## src/rtl/nibble_serial_adder.sv

```systemverilog
// Serial wide adder: one 4-bit RCA slice reused across NIBBLES cycles,
// with the inter-nibble carry held in a register between cycles.
//
// Ports:
//   clk, rst_n      clock; synchronous active-low reset
//   start           request an add (sampled in IDLE or DONE only)
//   a, b, cin       operands, captured on the accepting edge
//   busy            high while the nibble adds are in progress
//   done            one-cycle pulse when sum/cout/overflow are published
//   sum, cout       published result {cout,sum} = a + b + cin
//   overflow        two's-complement overflow of the W-bit add

module RCA (
    input  logic [3:0] a,
    input  logic [3:0] b,
    input  logic       cin,
    output logic [3:0] sum,
    output logic       carry
);
    logic [4:0] c;

    always_comb begin
        c    = '0;
        sum  = '0;
        c[0] = cin;
        for (int i = 0; i < 4; i++) begin
            sum[i]  = a[i] ^ b[i] ^ c[i];
            c[i+1]  = (a[i] & b[i]) | (c[i] & (a[i] ^ b[i]));
        end
        carry = c[4];
    end
endmodule

module nibble_serial_adder #(
    parameter int NIBBLES = 4
) (
    input  logic                 clk,
    input  logic                 rst_n,
    input  logic                 start,
    input  logic [4*NIBBLES-1:0] a,
    input  logic [4*NIBBLES-1:0] b,
    input  logic                 cin,
    output logic                 busy,
    output logic                 done,
    output logic [4*NIBBLES-1:0] sum,
    output logic                 cout,
    output logic                 overflow
);
    localparam int W  = 4 * NIBBLES;
    localparam int IW = $clog2(NIBBLES);

    typedef enum logic [1:0] {
        IDLE = 2'd0,
        ADD  = 2'd1,
        DONE = 2'd2
    } state_t;

    state_t         state, state_nx;
    logic [W-1:0]   a_q, b_q, acc, acc_upd;
    logic           carry_q;
    logic [IW-1:0]  idx;
    logic [IW+1:0]  base;
    logic [3:0]     rca_sum;
    logic           rca_carry;
    logic           last;
    logic           accept;

    // Bit offset of the current nibble.
    assign base = {idx, 2'b00};
    assign last = (idx == IW'(NIBBLES - 1));

    RCA u_rca (
        .a     (a_q[base +: 4]),
        .b     (b_q[base +: 4]),
        .cin   (carry_q),
        .sum   (rca_sum),
        .carry (rca_carry)
    );

    // Shadow result with the current nibble merged, so the publishing
    // edge can copy a complete word in one step.
    always_comb begin
        acc_upd = acc;
        acc_upd[base +: 4] = rca_sum;
    end

    always_comb begin
        state_nx = state;
        accept   = 1'b0;
        unique case (state)
            IDLE: begin
                if (start) begin
                    accept   = 1'b1;
                    state_nx = ADD;
                end
            end
            ADD: begin
                if (last) state_nx = DONE;
            end
            DONE: begin
                if (start) begin
                    accept   = 1'b1;
                    state_nx = ADD;
                end else begin
                    state_nx = IDLE;
                end
            end
            default: state_nx = IDLE;
        endcase
    end

    always_ff @(posedge clk) begin
        if (!rst_n) state <= IDLE;
        else        state <= state_nx;
    end

    always_ff @(posedge clk) begin
        if (!rst_n) begin
            a_q      <= '0;
            b_q      <= '0;
            carry_q  <= 1'b0;
            idx      <= '0;
            acc      <= '0;
            sum      <= '0;
            cout     <= 1'b0;
            overflow <= 1'b0;
        end else if (accept) begin
            a_q     <= a;
            b_q     <= b;
            carry_q <= cin;
            idx     <= '0;
        end else if (state == ADD) begin
            acc     <= acc_upd;
            carry_q <= rca_carry;
            if (last) begin
                sum      <= acc_upd;
                cout     <= rca_carry;
                overflow <= (a_q[W-1] == b_q[W-1]) &&
                            (rca_sum[3] != a_q[W-1]);
            end else begin
                idx <= idx + 1'b1;
            end
        end
    end

    assign busy = (state == ADD);
    assign done = (state == DONE);
endmodule

```

## config.mk

```make
export PLATFORM = asap7
export DESIGN_NAME = nibble_serial_adder
export DESIGN_NICKNAME = d
export VERILOG_FILES = /design/src/rtl/nibble_serial_adder.sv
export SDC_FILE = /design/constraint.sdc
export NUM_CORES = 1
export LEC_CHECK = 0
export ABC_AREA = 1
export ABC_CLOCK_PERIOD_IN_PS = 530
export BUFFER_PORTS_ARGS = -buffer_cell BUFx4_ASAP7_75t_R
export CORE_MARGIN = 1
export CORE_UTILIZATION = 52
export CORNER = TC
export CTS_CLUSTER_SIZE = 30
export DETAILED_ROUTE_END_ITERATION = 12
export HOLD_SLACK_MARGIN = 15.0
export PLACE_DENSITY_LB_ADDON = 0.12
export SYNTH_ARGS = -nofsm -noshare
export SYNTH_HDL_FRONTEND = slang
export SYNTH_SLANG_ARGS = --single-unit
```

## constraint.sdc

```tcl
# times in ps, capacitances in fF
create_clock -name clk -period 530 [get_ports clk]
set_clock_uncertainty 10 [all_clocks]
set_input_delay 106 -clock clk [delete_from_list [all_inputs] [get_ports clk]]
set_output_delay 106 -clock clk [all_outputs]
set_load 5 [all_outputs]
```

## asap7_excerpts/config.mk

```make
# Excerpt of asap7/config.mk
# A value set with ?= is a default, which the design's own settings replace.
export DONT_USE_CELLS          = *x1p*_ASAP7* *xp*_ASAP7*
export DONT_USE_CELLS          += SDF* ICG*
export IO_PLACER_H             ?= M4
export IO_PLACER_V             ?= M5
export MIN_ROUTING_LAYER       ?= M2
export MIN_CLK_ROUTING_LAYER   ?= M4
export MAX_ROUTING_LAYER       ?= M7
```

## asap7_excerpts/tech.lef

```lef
# Excerpt of asap7/lef/asap7_tech_1x_201209.lef
LAYER M2
  TYPE ROUTING ;
  DIRECTION HORIZONTAL ;
  WIDTH 0.018 ;
  PITCH 0.045 0.036 ;
END M2
LAYER M3
  TYPE ROUTING ;
  DIRECTION VERTICAL ;
  PITCH 0.036 ;
  WIDTH 0.018 ;
END M3
LAYER M4
  TYPE ROUTING ;
  DIRECTION HORIZONTAL ;
  PITCH 0.048 ;
  WIDTH 0.024 ;
END M4
LAYER M5
  TYPE ROUTING ;
  DIRECTION VERTICAL ;
  PITCH 0.048 ;
  WIDTH 0.024 ;
END M5
LAYER M6
  TYPE ROUTING ;
  DIRECTION HORIZONTAL ;
  PITCH 0.064 ;
  WIDTH 0.032 ;
END M6
LAYER M7
  TYPE ROUTING ;
  DIRECTION VERTICAL ;
  PITCH 0.064 ;
  WIDTH 0.032 ;
  TYPE ROUTING ;
  DIRECTION VERTICAL ;
END M7
# Excerpt of asap7/lef/asap7sc7p5t_28_R_1x_220121a.lef
SITE asap7sc7p5t
  CLASS CORE ;
  SIZE 0.054 BY 0.270 ;
END asap7sc7p5t
```

## asap7_excerpts/setRC.tcl

```tcl
# Excerpt of asap7/setRC.tcl
# Resistance in kohm and capacitance in fF, per um of wire. Final timing uses extracted values instead.
set_layer_rc -layer M2 -resistance 4.62311E-02 -capacitance 1.84542E-01
set_layer_rc -layer M3 -resistance 3.63251E-02 -capacitance 1.53955E-01
set_layer_rc -layer M4 -resistance 2.03083E-02 -capacitance 1.89434E-01
set_layer_rc -layer M5 -resistance 1.93005E-02 -capacitance 1.71593E-01
set_layer_rc -layer M6 -resistance 1.18619E-02 -capacitance 1.76146E-01
set_layer_rc -layer M7 -resistance 1.25311E-02 -capacitance 1.47030E-01
set_wire_rc -signal -resistance 3.23151E-02 -capacitance 1.73323E-01
set_wire_rc -clock -resistance 5.13971E-02 -capacitance 1.44549E-01
```

## asap7_excerpts/cells.lib

```liberty
/* An excerpt, not the whole library; the values are those that the flow read. It holds, for a
   selection of cell families, the type with the most total area after synthesis of run 1. Some
   cells of the worst setup path after synthesis of run 1 are included. Some of that path's arcs
   have their delay table, with only the index points near the path's slews and loads. Where several
   tables fit an arc's edges, the slowest sets its delay; tables that set no delay on this path are
   left out. All files have the units and conditions of the first. Everything else is left out. */
/* asap7/lib/NLDM/asap7sc7p5t_AO_RVT_TT_nldm_211120.lib.gz */
library (asap7sc7p5t_AO_RVT_TT_nldm_211120) {
  delay_model : table_lookup;
  capacitive_load_unit (1,ff);
  leakage_power_unit : "1pW";
  time_unit : "1ps";
  voltage_unit : "1V";
  nom_temperature : 25;
  nom_voltage : 0.7;
  operating_conditions (PVT_0P7V_25C) {
    process : 1;
    temperature : 25;
    voltage : 0.7;
  }
  lu_table_template (delay_template_7x7_x1) {
    variable_1 : input_net_transition;
    variable_2 : total_output_net_capacitance;
  }
  cell (AOI21x1_ASAP7_75t_R) {
    area : 0.11664;
    leakage_power () {
      value : 126.959;
    }
    pin (Y) {
      direction : output;
      function : "(!A1 * !B) + (!A2 * !B)";
      max_capacitance : 23.04;
    }
    pin (A1) {
      direction : input;
      capacitance : 1.11252;
    }
    pin (A2) {
      direction : input;
      capacitance : 0.963289;
    }
    pin (B) {
      direction : input;
      capacitance : 1.13437;
    }
  }
  cell (AOI22x1_ASAP7_75t_R) {
    area : 0.1458;
    pin (Y) {
      direction : output;
      function : "(!A1 * !B1) + (!A1 * !B2) + (!A2 * !B1) + (!A2 * !B2)";
      max_capacitance : 46.08;
      timing () {
        related_pin : "A1";
        timing_sense : negative_unate;
        timing_type : combinational;
        when : "(A2 * !B1 * B2)";
        cell_rise (delay_template_7x7_x1) {
          index_1 ("10, 20, 40, 80");
          index_2 ("0.72, 1.44");
          values ( \
            "13.4671, 16.2795", \
            "16.7676, 19.6", \
            "21.9126, 25.5721", \
            "28.8162, 33.653" \
          );
        }
      }
    }
    pin (A1) {
      direction : input;
      capacitance : 1.07125;
    }
    pin (A2) {
      direction : input;
      capacitance : 1.20547;
    }
    pin (B1) {
      direction : input;
      capacitance : 0.977455;
    }
    pin (B2) {
      direction : input;
      capacitance : 1.12135;
    }
  }
}
/* asap7/lib/NLDM/asap7sc7p5t_INVBUF_RVT_TT_nldm_220122.lib.gz */
library (asap7sc7p5t_INVBUF_RVT_TT_nldm_211120) {
  lu_table_template (delay_template_7x7_x1) {
    variable_1 : input_net_transition;
    variable_2 : total_output_net_capacitance;
  }
  cell (BUFx12f_ASAP7_75t_R) {
    area : 0.26244;
    pin (Y) {
      direction : output;
      function : "A";
      max_capacitance : 368.64;
      timing () {
        related_pin : "A";
        timing_sense : positive_unate;
        timing_type : combinational;
        cell_fall (delay_template_7x7_x1) {
          index_1 ("20, 40");
          index_2 ("5.76, 11.52, 23.04, 46.08");
          values ( \
            "21.6225, 23.9807, 27.9103, 34.9016", \
            "27.5888, 30.0249, 34.0631, 41.1239" \
          );
        }
      }
    }
    pin (A) {
      direction : input;
      capacitance : 2.34288;
    }
  }
  cell (INVx1_ASAP7_75t_R) {
    area : 0.04374;
    pin (Y) {
      direction : output;
      function : "!A";
      max_capacitance : 46.08;
      timing () {
        related_pin : "A";
        timing_sense : negative_unate;
        timing_type : combinational;
        cell_fall (delay_template_7x7_x1) {
          index_1 ("20, 40, 80");
          index_2 ("1.44, 2.88");
          values ( \
            "13.3743, 18.4017", \
            "17.8226, 24.5832", \
            "23.7179, 33.1966" \
          );
        }
      }
    }
    pin (A) {
      direction : input;
      capacitance : 0.619928;
    }
  }
}
/* asap7/lib/NLDM/asap7sc7p5t_OA_RVT_TT_nldm_211120.lib.gz */
library (asap7sc7p5t_OA_RVT_TT_nldm_211120) {
  cell (OAI21x1_ASAP7_75t_R) {
    area : 0.11664;
    leakage_power () {
      value : 140.085;
    }
    pin (Y) {
      direction : output;
      function : "(!A1 * !A2) + (!B)";
      max_capacitance : 46.08;
    }
    pin (A1) {
      direction : input;
      capacitance : 1.1124;
    }
    pin (A2) {
      direction : input;
      capacitance : 0.952497;
    }
    pin (B) {
      direction : input;
      capacitance : 1.25069;
    }
  }
}
/* asap7/lib/NLDM/asap7sc7p5t_SEQ_RVT_TT_nldm_220123.lib */
library (asap7sc7p5t_SEQ_RVT_TT_nldm_220123) {
  lu_table_template (delay_template_7x7) {
    variable_1 : input_net_transition;
    variable_2 : total_output_net_capacitance;
  }
  cell (DFFHQNx1_ASAP7_75t_R) {
    area : 0.2916;
    leakage_power () {
      value : 229.737;
    }
    pin (QN) {
      direction : output;
      function : "IQN";
      max_capacitance : 46.08;
      timing () {
        related_pin : "CLK";
        timing_sense : non_unate;
        timing_type : rising_edge;
        cell_fall (delay_template_7x7) {
          index_1 ("5, 10");
          index_2 ("0.72, 1.44, 2.88");
          values ( \
            "45.3965, 50.6291, 58.9449", \
            "47.1353, 52.3665, 60.6831" \
          );
        }
      }
    }
    pin (CLK) {
      direction : input;
      capacitance : 0.474736;
    }
    pin (D) {
      direction : input;
      capacitance : 0.558822;
    }
    ff (IQN,IQNN) {
      clocked_on : "CLK";
      next_state : "!D";
    }
  }
}
/* asap7/lib/NLDM/asap7sc7p5t_SIMPLE_RVT_TT_nldm_211120.lib.gz */
library (asap7sc7p5t_SIMPLE_RVT_TT_nldm_211120) {
  lu_table_template (delay_template_7x7_x1) {
    variable_1 : input_net_transition;
    variable_2 : total_output_net_capacitance;
  }
  cell (FAx1_ASAP7_75t_R) {
    area : 0.20412;
    pin (CON) {
      direction : output;
      function : "(!A * !B) + (!A * !CI) + (!B * !CI)";
      max_capacitance : 46.08;
      timing () {
        related_pin : "A";
        timing_sense : negative_unate;
        timing_type : combinational;
        when : "(B * !CI)";
        cell_rise (delay_template_7x7_x1) {
          index_1 ("20, 40, 80");
          index_2 ("0.72, 1.44, 2.88");
          values ( \
            "23.9436, 29.6903, 41.0582", \
            "29.1153, 35.0914, 46.5197", \
            "36.5732, 43.8283, 56.6794" \
          );
        }
      }
    }
    pin (SN) {
      direction : output;
      function : "(A * B * !CI) + (A * !B * CI) + (!A * B * CI) + (!A * !B * !CI)";
      max_capacitance : 46.08;
    }
    pin (A) {
      direction : input;
      capacitance : 1.82696;
    }
    pin (B) {
      direction : input;
      capacitance : 1.99671;
    }
    pin (CI) {
      direction : input;
      capacitance : 1.49446;
    }
  }
  cell (NAND2x1_ASAP7_75t_R) {
    area : 0.08748;
    pin (Y) {
      direction : output;
      function : "(!A) + (!B)";
      max_capacitance : 46.08;
      timing () {
        related_pin : "B";
        timing_sense : negative_unate;
        timing_type : combinational;
        cell_rise (delay_template_7x7_x1) {
          index_1 ("10, 20");
          index_2 ("0.72, 1.44");
          values ( \
            "10.162, 13.1686", \
            "13.3084, 16.7799" \
          );
        }
      }
    }
    pin (A) {
      direction : input;
      capacitance : 0.990183;
    }
    pin (B) {
      direction : input;
      capacitance : 0.990331;
    }
  }
  cell (NOR2x1_ASAP7_75t_R) {
    area : 0.08748;
    pin (Y) {
      direction : output;
      function : "(!A * !B)";
      max_capacitance : 46.08;
      timing () {
        related_pin : "B";
        timing_sense : negative_unate;
        timing_type : combinational;
        cell_rise (delay_template_7x7_x1) {
          index_1 ("10, 20");
          index_2 ("0.72, 1.44, 2.88");
          values ( \
            "9.71345, 12.7294, 18.3724", \
            "12.2779, 15.8252, 21.623" \
          );
        }
      }
    }
    pin (A) {
      direction : input;
      capacitance : 1.00136;
    }
    pin (B) {
      direction : input;
      capacitance : 1.01718;
    }
  }
}
```

# Use of the excerpt's cells after synthesis of run 1

Instances and area:

| cell type                     | count | total area (um^2) |
|---|---|---|
| DFFHQNx1                      | 67    | 19.537 |
| AOI21x1                       | 62    | 7.232 |
| OAI21x1                       | 58    | 6.765 |
| NAND2x1                       | 45    | 3.937 |
| INVx1                         | 60    | 2.624 |
| AOI22x1                       | 16    | 2.333 |
| NOR2x1                        | 24    | 2.100 |
| FAx1                          | 4     | 0.816 |
| BUFx12f                       | 2     | 0.525 |
| types not in the excerpt (15) | 52    | 4.913 |
| total                         | 390   | 50.782 |

# Worst setup path after synthesis of run 1, arc by arc

No wires, ideal clock.

Kind: flip-flop to flip-flop
Launch clock arrival: 0.0 ps

Arc by arc:

| cell type | timing arc | transitions | input slew (ps) | load capacitance (fF) | cell delay (ps) |
|---|---|---|---|---|---|
| DFFHQNx1  | CLK->QN    | rise->fall  | 0.0             | 2.34                  | 54.1 |
| BUFx12f   | A->Y       | fall->fall  | 31.2            | 11.69                 | 27.4 |
| INVx5     | A->Y       | fall->rise  | 13.0            | 8.64                  | 13.7 |
| NOR2x1    | B->Y       | rise->fall  | 18.4            | 3.60                  | 21.7 |
| BUFx3     | A->Y       | fall->fall  | 30.6            | 10.32                 | 36.6 |
| AOI22x1   | A1->Y      | fall->rise  | 27.7            | 0.99                  | 19.9 |
| NAND2x1   | B->Y       | rise->fall  | 23.1            | 2.00                  | 15.6 |
| FAx1      | B->CON     | fall->rise  | 18.9            | 0.62                  | 24.0 |
| INVx1     | A->Y       | rise->fall  | 33.8            | 1.49                  | 16.7 |
| FAx1      | CI->CON    | fall->rise  | 18.2            | 0.62                  | 21.7 |
| INVx1     | A->Y       | rise->fall  | 34.0            | 1.83                  | 18.2 |
| FAx1      | A->CON     | fall->rise  | 20.2            | 0.62                  | 23.2 |
| INVx1     | A->Y       | rise->fall  | 33.7            | 1.83                  | 18.1 |
| FAx1      | A->SN      | fall->fall  | 20.1            | 4.44                  | 112.0 |
| INVx1     | A->Y       | fall->rise  | 90.1            | 2.28                  | 35.9 |
| NAND3x1   | A->Y       | rise->fall  | 41.9            | 0.99                  | 14.6 |
| NAND2x1   | B->Y       | fall->rise  | 18.6            | 1.02                  | 14.3 |
| NOR2x1    | B->Y       | rise->fall  | 19.0            | 1.01                  | 12.7 |
| NOR2x1    | B->Y       | fall->rise  | 13.7            | 0.56                  | 9.9 |

Arrival time: 510.4 ps
Data required time: 499.8 ps
Path slack: -10.6 ps

==> out/results.ini, run 1 <==
[sta]
max_slew_margin=0.468
slew_violations=0
rsz0062_at_grt=no
tightest_slew_ps=170
hold_viol=0
setup_violations=0
post-route-min-period_ps=485
finalCritPeriodShare=0.915
fmax_ghz=2.06

[final_layout]
instances_no_fill=523
nets=487
syn_to_final_growth_pct=16.6
final_util=0.620
antenna_cells=0
multi_input_area_sq_um=25.9
seq_area_sq_um=19.5
drive_gt1_frac=0.222
fillers=537

[place]
io_buffers=55
place_hpwl_microns=670
dp_cells=506
place_congestion=0.545

[synth]
synth-simple-area-share=0.139
seq_area_frac_synth=0.385
synth_top_cell_by_area=DFFHQNx1
synthArstFlopShare=0
synth_compound_area_frac=0.355
yosysTopAreaCellShare=0.385
synth.top_cells.by_count=67 x DFFHQNx1, 62 x AOI21x1, 60 x INVx1, 58 x OAI21x1, 45 x NAND2x1
synth_seq_cells=67
synth_cells=390
synth_xor_area_frac=0
yosysUniqueCellTypes=24
synth-warning-count=1
syn_area_sq_um=50.8
avgSynthCellArea_sq_um=0.130
syn_nets=430
synth_fa_ha_area_frac=0.0161
synthTopCellsByArea=DFFHQNx1 38%, AOI21x1 14%, OAI21x1 13%, NAND2x1 7.8%, INVx1 5.2%
synth_most_common_cell=DFFHQNx1
synthFlopType=DFFHQNx1
synth_comb_area_leader=compound AO/OA/AOI/OAI gates

[routing]
finalWirelength_microns=864
routedWlPerCell_microns=1.65
route.m4.wl_microns=61
wl_m2_microns=328
dr.pass1.iters=3
drtIter0Drc=78
via_per_inst=6.15
vias=3215
m3RoutedLength_microns=444
ant_nets=0
drc=0

[worst_setup_path]
crit_path_start_kind=flop
arrival_ps=524
cp_max_fo=6
endpoint_kind=flop
rrSetupSlack_ps=45
critical_path_class=flop to flop
cp.required_ps=569

[pwr]
power.density_nw_per_um2=5790
finalPower_uw=343
leakagePower_uw=0.0515
peakVddDrop_mv=1.59

[worst_hold_path]
min_path_type=flop to flop

[cts]
clkSinkCount=67
clk_latency_ps=64
numCtsBuffers=9
clkTransAtPathRegs_ps=33
cts-root-buf=BUFx2
clockBufferDepth=2
htree_levels=3
cts_tree=done

[floorplan]
die-area_sq_um=141
initial_core_util=0.532
chipWidth_microns=11.9
die_h_microns=11.9
pin_count=56
core_sq_um=95.5
rows=36

[run]
drv_cap=0

[grt]
grt_usage=0.0828
grt_pass1_vias=3357
grt_pass1_wl_microns=1480
grt-ovfl-total=0
grt_max_degree=50

[status]
status=completed

[power breakdown]
group / switching [uW] / leakage (uW) / internal [uW]
registers: 7.83 / 0.0150 / 160
logic: 46.8 / 0.0347 / 30.3
clock network: 50.0 / 0.00181 / 47.5
total: 105 / 0.0515 / 238
[final timing paths]
path | end | startpoint | depth (start not counted)
worst max-delay path | overflow | idx[1] | 16
worst min-delay path | b_q[12] | b_q[12] | 1
worst max register to register | overflow | idx[1] | 16
worst min register to register | b_q[12] | b_q[12] | 1
[cell type report]
| cell class | instances | share of cell area |
|---|---|---|
| multi-input cells | 234 | 0.438 |
| flip-flops and latches | 67 | 0.330 |
| repair buffers | 72 | 0.122 |
| inverters | 63 | 0.0488 |
| well taps | 72 | 0.0355 |
| clock buffers | 15 | 0.0259 |
[metrics by stage]
step	hold WS [ps]	instance area, sq um	setup TNS (ps)	worst slack (ps)
after floorplan	41.4	51.0	0	4.15
after detailed placement	43.4	57.4	-34.5	-20.7
final	42.1	59.2	0	44.9
after CTS	42.3	59.2	0	47.6
after global placement	43.0	57.4	-12.9	-12.8
after global routing	43.9	59.2	0	14.4
[kinds of logic (layout without fill, tap and decap cells)]
| family | count (synthesis) | count (layout) |
|---|---|---|
| AOI/OAI and AO/OA | 153 | 153 |
| adders and majority gates | 4 | 4 |
| DFF | 67 | 67 |
| buffers and inverters | 89 | 150 |
| and+or+nand+nor | 77 | 77 |
[critical path, stage by stage (launching register included)]
cell      delay [ps]
DFFHQNx1          93
NOR2x1            44
AOI22x1           26
NAND2x1           17
FAx1              25
INVx1             17
FAx1              22
INVx1             19
FAx1              24
INVx1             19
FAx1              52
BUFx3             29
INVx1             18
NAND3x1           13
NAND2x1           15
NOR2x1            13
NOR2x1            14
[routing by layer]
metal	track usage	vias to the layer above	share of wire
M1	-	1361	-
M2	0.174	1701	0.38
M3	0.171	112	0.51
M4	0.0321	41	0.071
M5	0.0282	0	0.035
M6	0	0	0
M7	0	-	0
[what timing repair did]
| item | in CTS | in global routing |
|---|---|---|
| hold buffers | 0 | 0 |
| setup buffers | 2 | 0 |
| gates resized for setup | 0 | 0 |
| endpoints found under the setup margin | 8 | 0 |
[registers in the layout, summed over array words and instances, names as in the netlist]
signal / flops
a_q: 16
idx: 2
carry_q: 1
b_q: 16
sum: 16
state: 2
cout: 1
overflow: 1
acc: 12
[placed cells by master (no fill, tap or decap), drive strengths merged]
| cell | count |
|---|---|
| BUF | 87 |
| DFFHQN | 67 |
| INV | 63 |
| AOI21 | 62 |
| OAI21 | 58 |
| NAND2 | 47 |
| NOR2 | 26 |
| AOI22 | 16 |
| AO21 | 14 |
| FA | 4 |
| AND2 | 3 |
| AOI211 | 2 |
| NAND3 | 1 |
| OA21 | 1 |
No activity file was read; power rests on OpenSTA's default activity.
==> run 2: changes to the inputs <==
--- a/config.mk
+++ b/config.mk
@@ -8,13 +8,15 @@
 export ABC_AREA = 1
 export ABC_CLOCK_PERIOD_IN_PS = 530
 export BUFFER_PORTS_ARGS = -buffer_cell BUFx4_ASAP7_75t_R
+export CORE_ASPECT_RATIO = 0.5
 export CORE_MARGIN = 1
 export CORE_UTILIZATION = 52
 export CORNER = TC
-export CTS_CLUSTER_SIZE = 30
+export CTS_CLUSTER_SIZE = 25
 export DETAILED_ROUTE_END_ITERATION = 12
 export HOLD_SLACK_MARGIN = 15.0
 export PLACE_DENSITY_LB_ADDON = 0.12
+export SLEW_MARGIN = 0
 export SYNTH_ARGS = -nofsm -noshare
 export SYNTH_HDL_FRONTEND = slang
 export SYNTH_SLANG_ARGS = --single-unit
==> out/results.ini, run 2 (synthesis results as in run 1) <==
[grt]
grt_pass1_vias=3372  ; was 3357
grt_pass1_wl_microns=1490  ; was 1480 microns
grt_usage=0.0816  ; was 0.0828
grt-ovfl-total=0  ; unchanged
grt_max_degree=67  ; was 50

[worst_hold_path]
holdPathEnd=a_q[11]  ; was b_q[12]
hold_path_startpoint=a_q[11]  ; was b_q[12]
min_path_type=flop to flop  ; unchanged
hold-path-cell-count=1  ; unchanged

[place]
place_congestion=0.538  ; was 0.545
place_hpwl_microns=674  ; was 670 microns
post-place-ws_ps=19.0  ; was -20.7 ps
io_buffers=55  ; unchanged

[worst_setup_path]
crit_path_start_kind=flop  ; unchanged
cp.required_ps=573  ; was 569 ps
reg2reg_to=overflow  ; unchanged
critPathLaunch=idx[1]  ; unchanged
max_stage_delay_ps=84  ; was 93 ps
rrSetupSlack_ps=30  ; was 45 ps
arrival_ps=543  ; was 524 ps
timing.rr.start=idx[1]  ; unchanged
worstPathCellList=INVx5, NOR2x2, AOI22x1, NAND2x1, FAx1, INVx1, FAx1, INVx1, FAx1, INVx1, FAx1, BUFx3, INVx1, NAND3x1, NAND2x1, NOR2x1, NOR2x1  ; was NOR2x1, AOI22x1, NAND2x1, FAx1, INVx1, FAx1, INVx1, FAx1, INVx1, FAx1, BUFx3, INVx1, NAND3x1, NAND2x1, NOR2x1, NOR2x1
cp_top_family=buffers and inverters  ; was adder cells
endpoint_kind=flop  ; unchanged
cp_slowest_cell=DFFHQNx2  ; was DFFHQNx1
rr_worst_depth=17  ; was 16
cp_max_fo=13  ; was 6
critical_path_class=flop to flop  ; unchanged
crit_buf_inv=6  ; was 5

[final_layout]
final_common_cell=DFFHQNx1  ; unchanged
antenna_cells=0  ; unchanged
drive_gt1_frac=0.217  ; was 0.222
mostFrequentLayoutCells=66 x DFFHQNx1, 64 x BUFx4, 62 x AOI21x1  ; was 67 x DFFHQNx1, 62 x AOI21x1, 59 x INVx1
syn_to_final_growth_pct=16.8  ; was 16.6%
top_regs=a_q x16, b_q x16, sum x16  ; unchanged
fillers=503  ; was 537
nets=482  ; was 487

[pwr]
leakagePower_uw=0.0528  ; was 0.0515 uW
power.density_nw_per_um2=6810  ; was 5790 nW/um^2
peakVddDrop_mv=2.16  ; was 1.59 mV

[routing]
finalWirelength_microns=867  ; was 864 microns
route.m4.wl_microns=69  ; was 61 microns
drtIter0Drc=44  ; was 78
ant_nets=0  ; unchanged
m3RoutedLength_microns=407  ; was 444 microns
dr.pass1.iters=3  ; unchanged
wl_m2_microns=354  ; was 328 microns
drc=0  ; unchanged
vias=3273  ; was 3215
via_per_inst=6.59  ; was 6.15
routedWlPerCell_microns=1.74  ; was 1.65 microns

[sta]
max_slew_margin=0.479  ; was 0.468
finalCritPeriodShare=0.944  ; was 0.915
setup_violations=0  ; unchanged
slew_violations=0  ; unchanged
tightest_slew_ps=167  ; was 170 ps
post-route-min-period_ps=500  ; was 485 ps
rsz0062_at_grt=no  ; unchanged
hold_viol=0  ; unchanged
setup_ws_ps=29.7  ; was 44.9 ps
fmax_ghz=2.00  ; was 2.06 GHz
tns_ps=0  ; unchanged

[cts]
clkSinkCount=67  ; unchanged
cts_tree=done  ; unchanged
clockBufferDepth=2  ; unchanged
numCtsBuffers=9  ; unchanged
clkTransAtPathRegs_ps=22  ; was 33 ps
clk_latency_ps=63  ; was 64 ps
htree_levels=3  ; unchanged
postCtsSetupBuffers=0  ; was 2
cts-root-buf=BUFx4  ; was BUFx2

[floorplan]
pin_count=56  ; unchanged
die_h_microns=8.99  ; was 11.9 microns
core_sq_um=94.0  ; was 95.5 sq um
rows=25  ; was 36
initial_core_util=0.540  ; was 0.532
die-area_sq_um=144  ; was 141 sq um
chipWidth_microns=16.0  ; was 11.9 microns

[status]
status=completed  ; unchanged

[run]
drv_cap=0  ; unchanged

## run 2: changes by cell type in the layout (fill, tap and decap cells not counted), sizes merged
cell	change
INV	+2
BUF	-6
## run 2: worst max path at each step
stage	endpoint	slack, ps	cells past startpoint
after global routing	overflow	5	17
after global placement	overflow	31	17
after detailed placement	overflow	19	17
final	overflow	30	17
after floorplan	overflow	4	18
after CTS	overflow	23	17
## run 2: routing by layer
layer / up-vias / part of all wire / global-route usage
M7: - / 0 / 0
M6: 0 / 0 / 0
M5: 0 / 0.042 / 0.0266
M4: 46 / 0.080 / 0.0373
M3: 141 / 0.47 / 0.158
M2: 1733 / 0.41 / 0.175
M1: 1353 / - / -
## run 2: timing repair
action | CTS | global route
hold buffers | 0 | 0
resized for setup | 0 | 1
setup endpoints to repair | 0 | 1
## run 2: layout make-up
class                           instances  area [sq um]  area share
Clock inverter                          2         0.146     0.00246
Multi-Input combinational cell        234          25.9       0.437
Timing Repair Buffer                   67          6.72       0.113
Sequential cell                        67          19.6       0.330
Tap cell                               50          1.46      0.0246
Inverter                               63          2.89      0.0487
Clock buffer                           14          2.64      0.0445
## run 2: worst reg2reg max path, stage delays in order, from the launching register on
cell and delay [ps]:
DFFHQNx2 84, INVx5 27, NOR2x2 40, AOI22x1 34, NAND2x1 18, FAx1 25, INVx1 17, FAx1 23
INVx1 19, FAx1 24, INVx1 17, FAx1 47, BUFx3 30, INVx1 19, NAND3x1 13, NAND2x1 16
NOR2x1 13, NOR2x1 15
## run 2: report_power, final
group / internal [uW] / total [uW] / switching, uW
clock: 104 / 160 / 56.7
sequential: 161 / 168 / 7.64
combinational: 28.7 / 75.5 / 46.8
total: 293 / 404 / 111
## run 2: metrics by stage
step,power (uW),std cells,cell area [sq um],hold WS [ps],util
floorplan,233,390,51.0,41.4,-
global placement,249,481,56.5,43.1,0.601
detailed placement,250,481,56.5,43.3,0.601
CTS,406,497,59.3,43.2,0.631
global route,414,497,59.3,43.7,0.631
finish,404,497,59.3,42.4,0.631
==> run 3: changes to the inputs <==
--- a/config.mk
+++ b/config.mk
@@ -10,7 +10,7 @@
 export BUFFER_PORTS_ARGS = -buffer_cell BUFx4_ASAP7_75t_R
 export CORE_ASPECT_RATIO = 0.5
 export CORE_MARGIN = 1
-export CORE_UTILIZATION = 52
+export CORE_UTILIZATION = 35
 export CORNER = TC
 export CTS_CLUSTER_SIZE = 25
 export DETAILED_ROUTE_END_ITERATION = 12
==> out/results.ini, run 3 (synthesis results as in run 1) <==
[status]
status=completed  ; unchanged

[worst_setup_path]
arrival_ps=537  ; was 543 ps
cp_slowest_cell=DFFHQNx1  ; was DFFHQNx2
max_stage_delay_ps=76  ; was 84 ps
worstPathCellList=INVx4, NOR2x1, AOI22x1, NAND2x1, FAx1, INVx1, FAx1, INVx1, FAx1, INVx1, FAx1, BUFx3, INVx1, NAND3x1, NAND2x1, NOR2x1, NOR2x1  ; was INVx5, NOR2x2, AOI22x1, NAND2x1, FAx1, INVx1, FAx1, INVx1, FAx1, INVx1, FAx1, BUFx3, INVx1, NAND3x1, NAND2x1, NOR2x1, NOR2x1
endpoint_kind=flop  ; unchanged
rr_worst_depth=17  ; unchanged
crit_path_start_kind=flop  ; unchanged
critical_path_class=flop to flop  ; unchanged
cp_max_fo=10  ; was 13
cp.required_ps=569  ; was 573 ps

[cts]
cts_hold_buf=0  ; unchanged
numCtsBuffers=9  ; unchanged
clockBufferDepth=2  ; unchanged
postCtsSetupBuffers=0  ; unchanged
clkSinkCount=67  ; unchanged
cts_tree=done  ; unchanged
clk_latency_ps=62  ; was 63 ps
clkTransAtPathRegs_ps=22  ; about the same
cts-root-buf=BUFx4  ; unchanged
post_cts_resized=0  ; unchanged
htree_levels=3  ; unchanged

[final_layout]
syn_to_final_growth_pct=15.1  ; was 16.8%
top_regs=a_q x16, b_q x16, sum x16  ; unchanged
final_area_sq_um=58.5  ; was 59.3 sq um
fillers=733  ; was 503
nets=482  ; unchanged
final_common_cell=DFFHQNx1  ; unchanged
mostFrequentLayoutCells=67 x DFFHQNx1, 64 x BUFx4, 62 x AOI21x1  ; was 66 x DFFHQNx1, 64 x BUFx4, 62 x AOI21x1
antenna_cells=0  ; unchanged
drive_gt1_frac=0.213  ; was 0.217
instances_no_fill=508  ; was 497

[floorplan]
core_sq_um=142  ; was 94.0 sq um
initial_core_util=0.358  ; was 0.540
chipWidth_microns=19.0  ; was 16.0 microns
die_h_microns=10.5  ; was 8.99 microns
rows=31  ; was 25
die-area_sq_um=200  ; was 144 sq um
pin_count=56  ; unchanged

[sta]
max_slew_margin=0.485  ; was 0.479
hold_viol=0  ; unchanged
fmax_ghz=2.01  ; was 2.00 GHz
post-route-min-period_ps=498  ; was 500 ps
tns_ps=0  ; unchanged
setup_violations=0  ; unchanged
tightest_slew_ps=165  ; was 167 ps
finalCritPeriodShare=0.940  ; was 0.944
rsz0062_at_grt=no  ; unchanged
slew_violations=0  ; unchanged

[routing]
route.m4.wl_microns=63  ; was 69 microns
finalWirelength_microns=936  ; was 867 microns
m3RoutedLength_microns=432  ; was 407 microns
vias=3263  ; was 3273
via_per_inst=6.42  ; was 6.59
ant_nets=0  ; unchanged
wl_m2_microns=399  ; was 354 microns
routedWlPerCell_microns=1.84  ; was 1.74 microns
drc=0  ; unchanged
drtIter0Drc=34  ; was 44
dr.pass1.iters=2  ; was 3

[place]
place_congestion=0.526  ; was 0.538
io_buffers=55  ; unchanged
place_hpwl_microns=724  ; was 674 microns
placement.cell_area_sq_um=56.9  ; was 56.5 sq um
dp_cells=493  ; was 481

[pwr]
intPower_uw=239  ; was 293 uW
p_sw_frac=0.307  ; was 0.275
clkPwrFrac=0.293  ; was 0.397
peakVddDrop_mv=1.20  ; was 2.16 mV
seq_power_share=0.488  ; was 0.416
power.density_nw_per_um2=5900  ; was 6810 nW/um^2
p_switching_uw=106  ; was 111 uW
combPwrFrac=0.219  ; was 0.187
leakagePower_uw=0.0506  ; was 0.0528 uW

[worst_hold_path]
min_path_type=flop to flop  ; unchanged
hold-path-cell-count=1  ; unchanged

[grt]
grt_pass1_vias=3282  ; was 3372
grt_max_degree=45  ; was 67
grt-ovfl-total=0  ; unchanged
grt_usage=0.0614  ; was 0.0816
grt_pass1_wl_microns=1550  ; was 1490 microns

[run]
drv_cap=0  ; unchanged

run 3: cell count changes in the layout (fill, tap and decap cells not counted):
cell,previous run,this run
BUFx24,3,0
DFFHQNx1,66,67
BUFx2,0,2
INVx3,2,1
BUFx10,2,1
BUFx4f,0,2
DFFHQNx2,1,0
run 3: final cells by class:
type | count | area [sq um] | area share
repair buffers | 67 | 6.72 | 0.115
well taps | 62 | 1.81 | 0.0309
inverters | 63 | 2.89 | 0.0494
multi-input cells | 234 | 25.9 | 0.444
clock buffers | 14 | 1.50 | 0.0257
clock inverters | 1 | 0.0729 | 0.00125
flip-flops and latches | 67 | 19.5 | 0.334
run 3: through the flow:
step	worst slack (ps)	utilization	power [uW]	hold slack [ps]
finish	31.9	0.412	345	42.8
global route	7.62	0.412	355	44.3
CTS	32.1	0.412	347	43.5
detailed placement	29.9	0.401	251	43.5
global placement	41.2	0.401	250	43.4
floorplan	4.15	-	233	41.4
run 3: final timing paths:
check | slack [ps] | start | endpoint
max | 32 | idx[0] | overflow
min | 43 | b_q[5] | b_q[5]
max reg2reg | 32 | idx[0] | overflow
min reg2reg | 43 | b_q[5] | b_q[5]
run 3: critical path: cells and delay by family (launching register included):
family / cells / cell delay, ps
compound gates: 1 / 29
buf+inv: 6 / 133
fa+ha+maj: 4 / 121
flops: 1 / 76
simple gates: 6 / 112
run 3: power by group through the flow:
| stage | sequential (uW) | combinational, uW | clock [uW] |
|---|---|---|---|
| 3_5_place_dp | 174 | 76.0 | 0 |
| 3_3_place_gp | 174 | 75.5 | 0 |
| 4_1_cts | 169 | 76.1 | 103 |
| 6_report | 168 | 75.4 | 101 |
| 5_1_grt | 169 | 79.6 | 106 |
| 2_1_floorplan | 173 | 59.9 | 0 |
run 3: metal layers:
metal,vias to the layer above,track usage,share of wire
M7,-,0,0
M6,0,0,0
M5,0,0.0208,0.043
M4,48,0.0240,0.067
M3,138,0.116,0.46
M2,1726,0.139,0.43
M1,1351,-,-
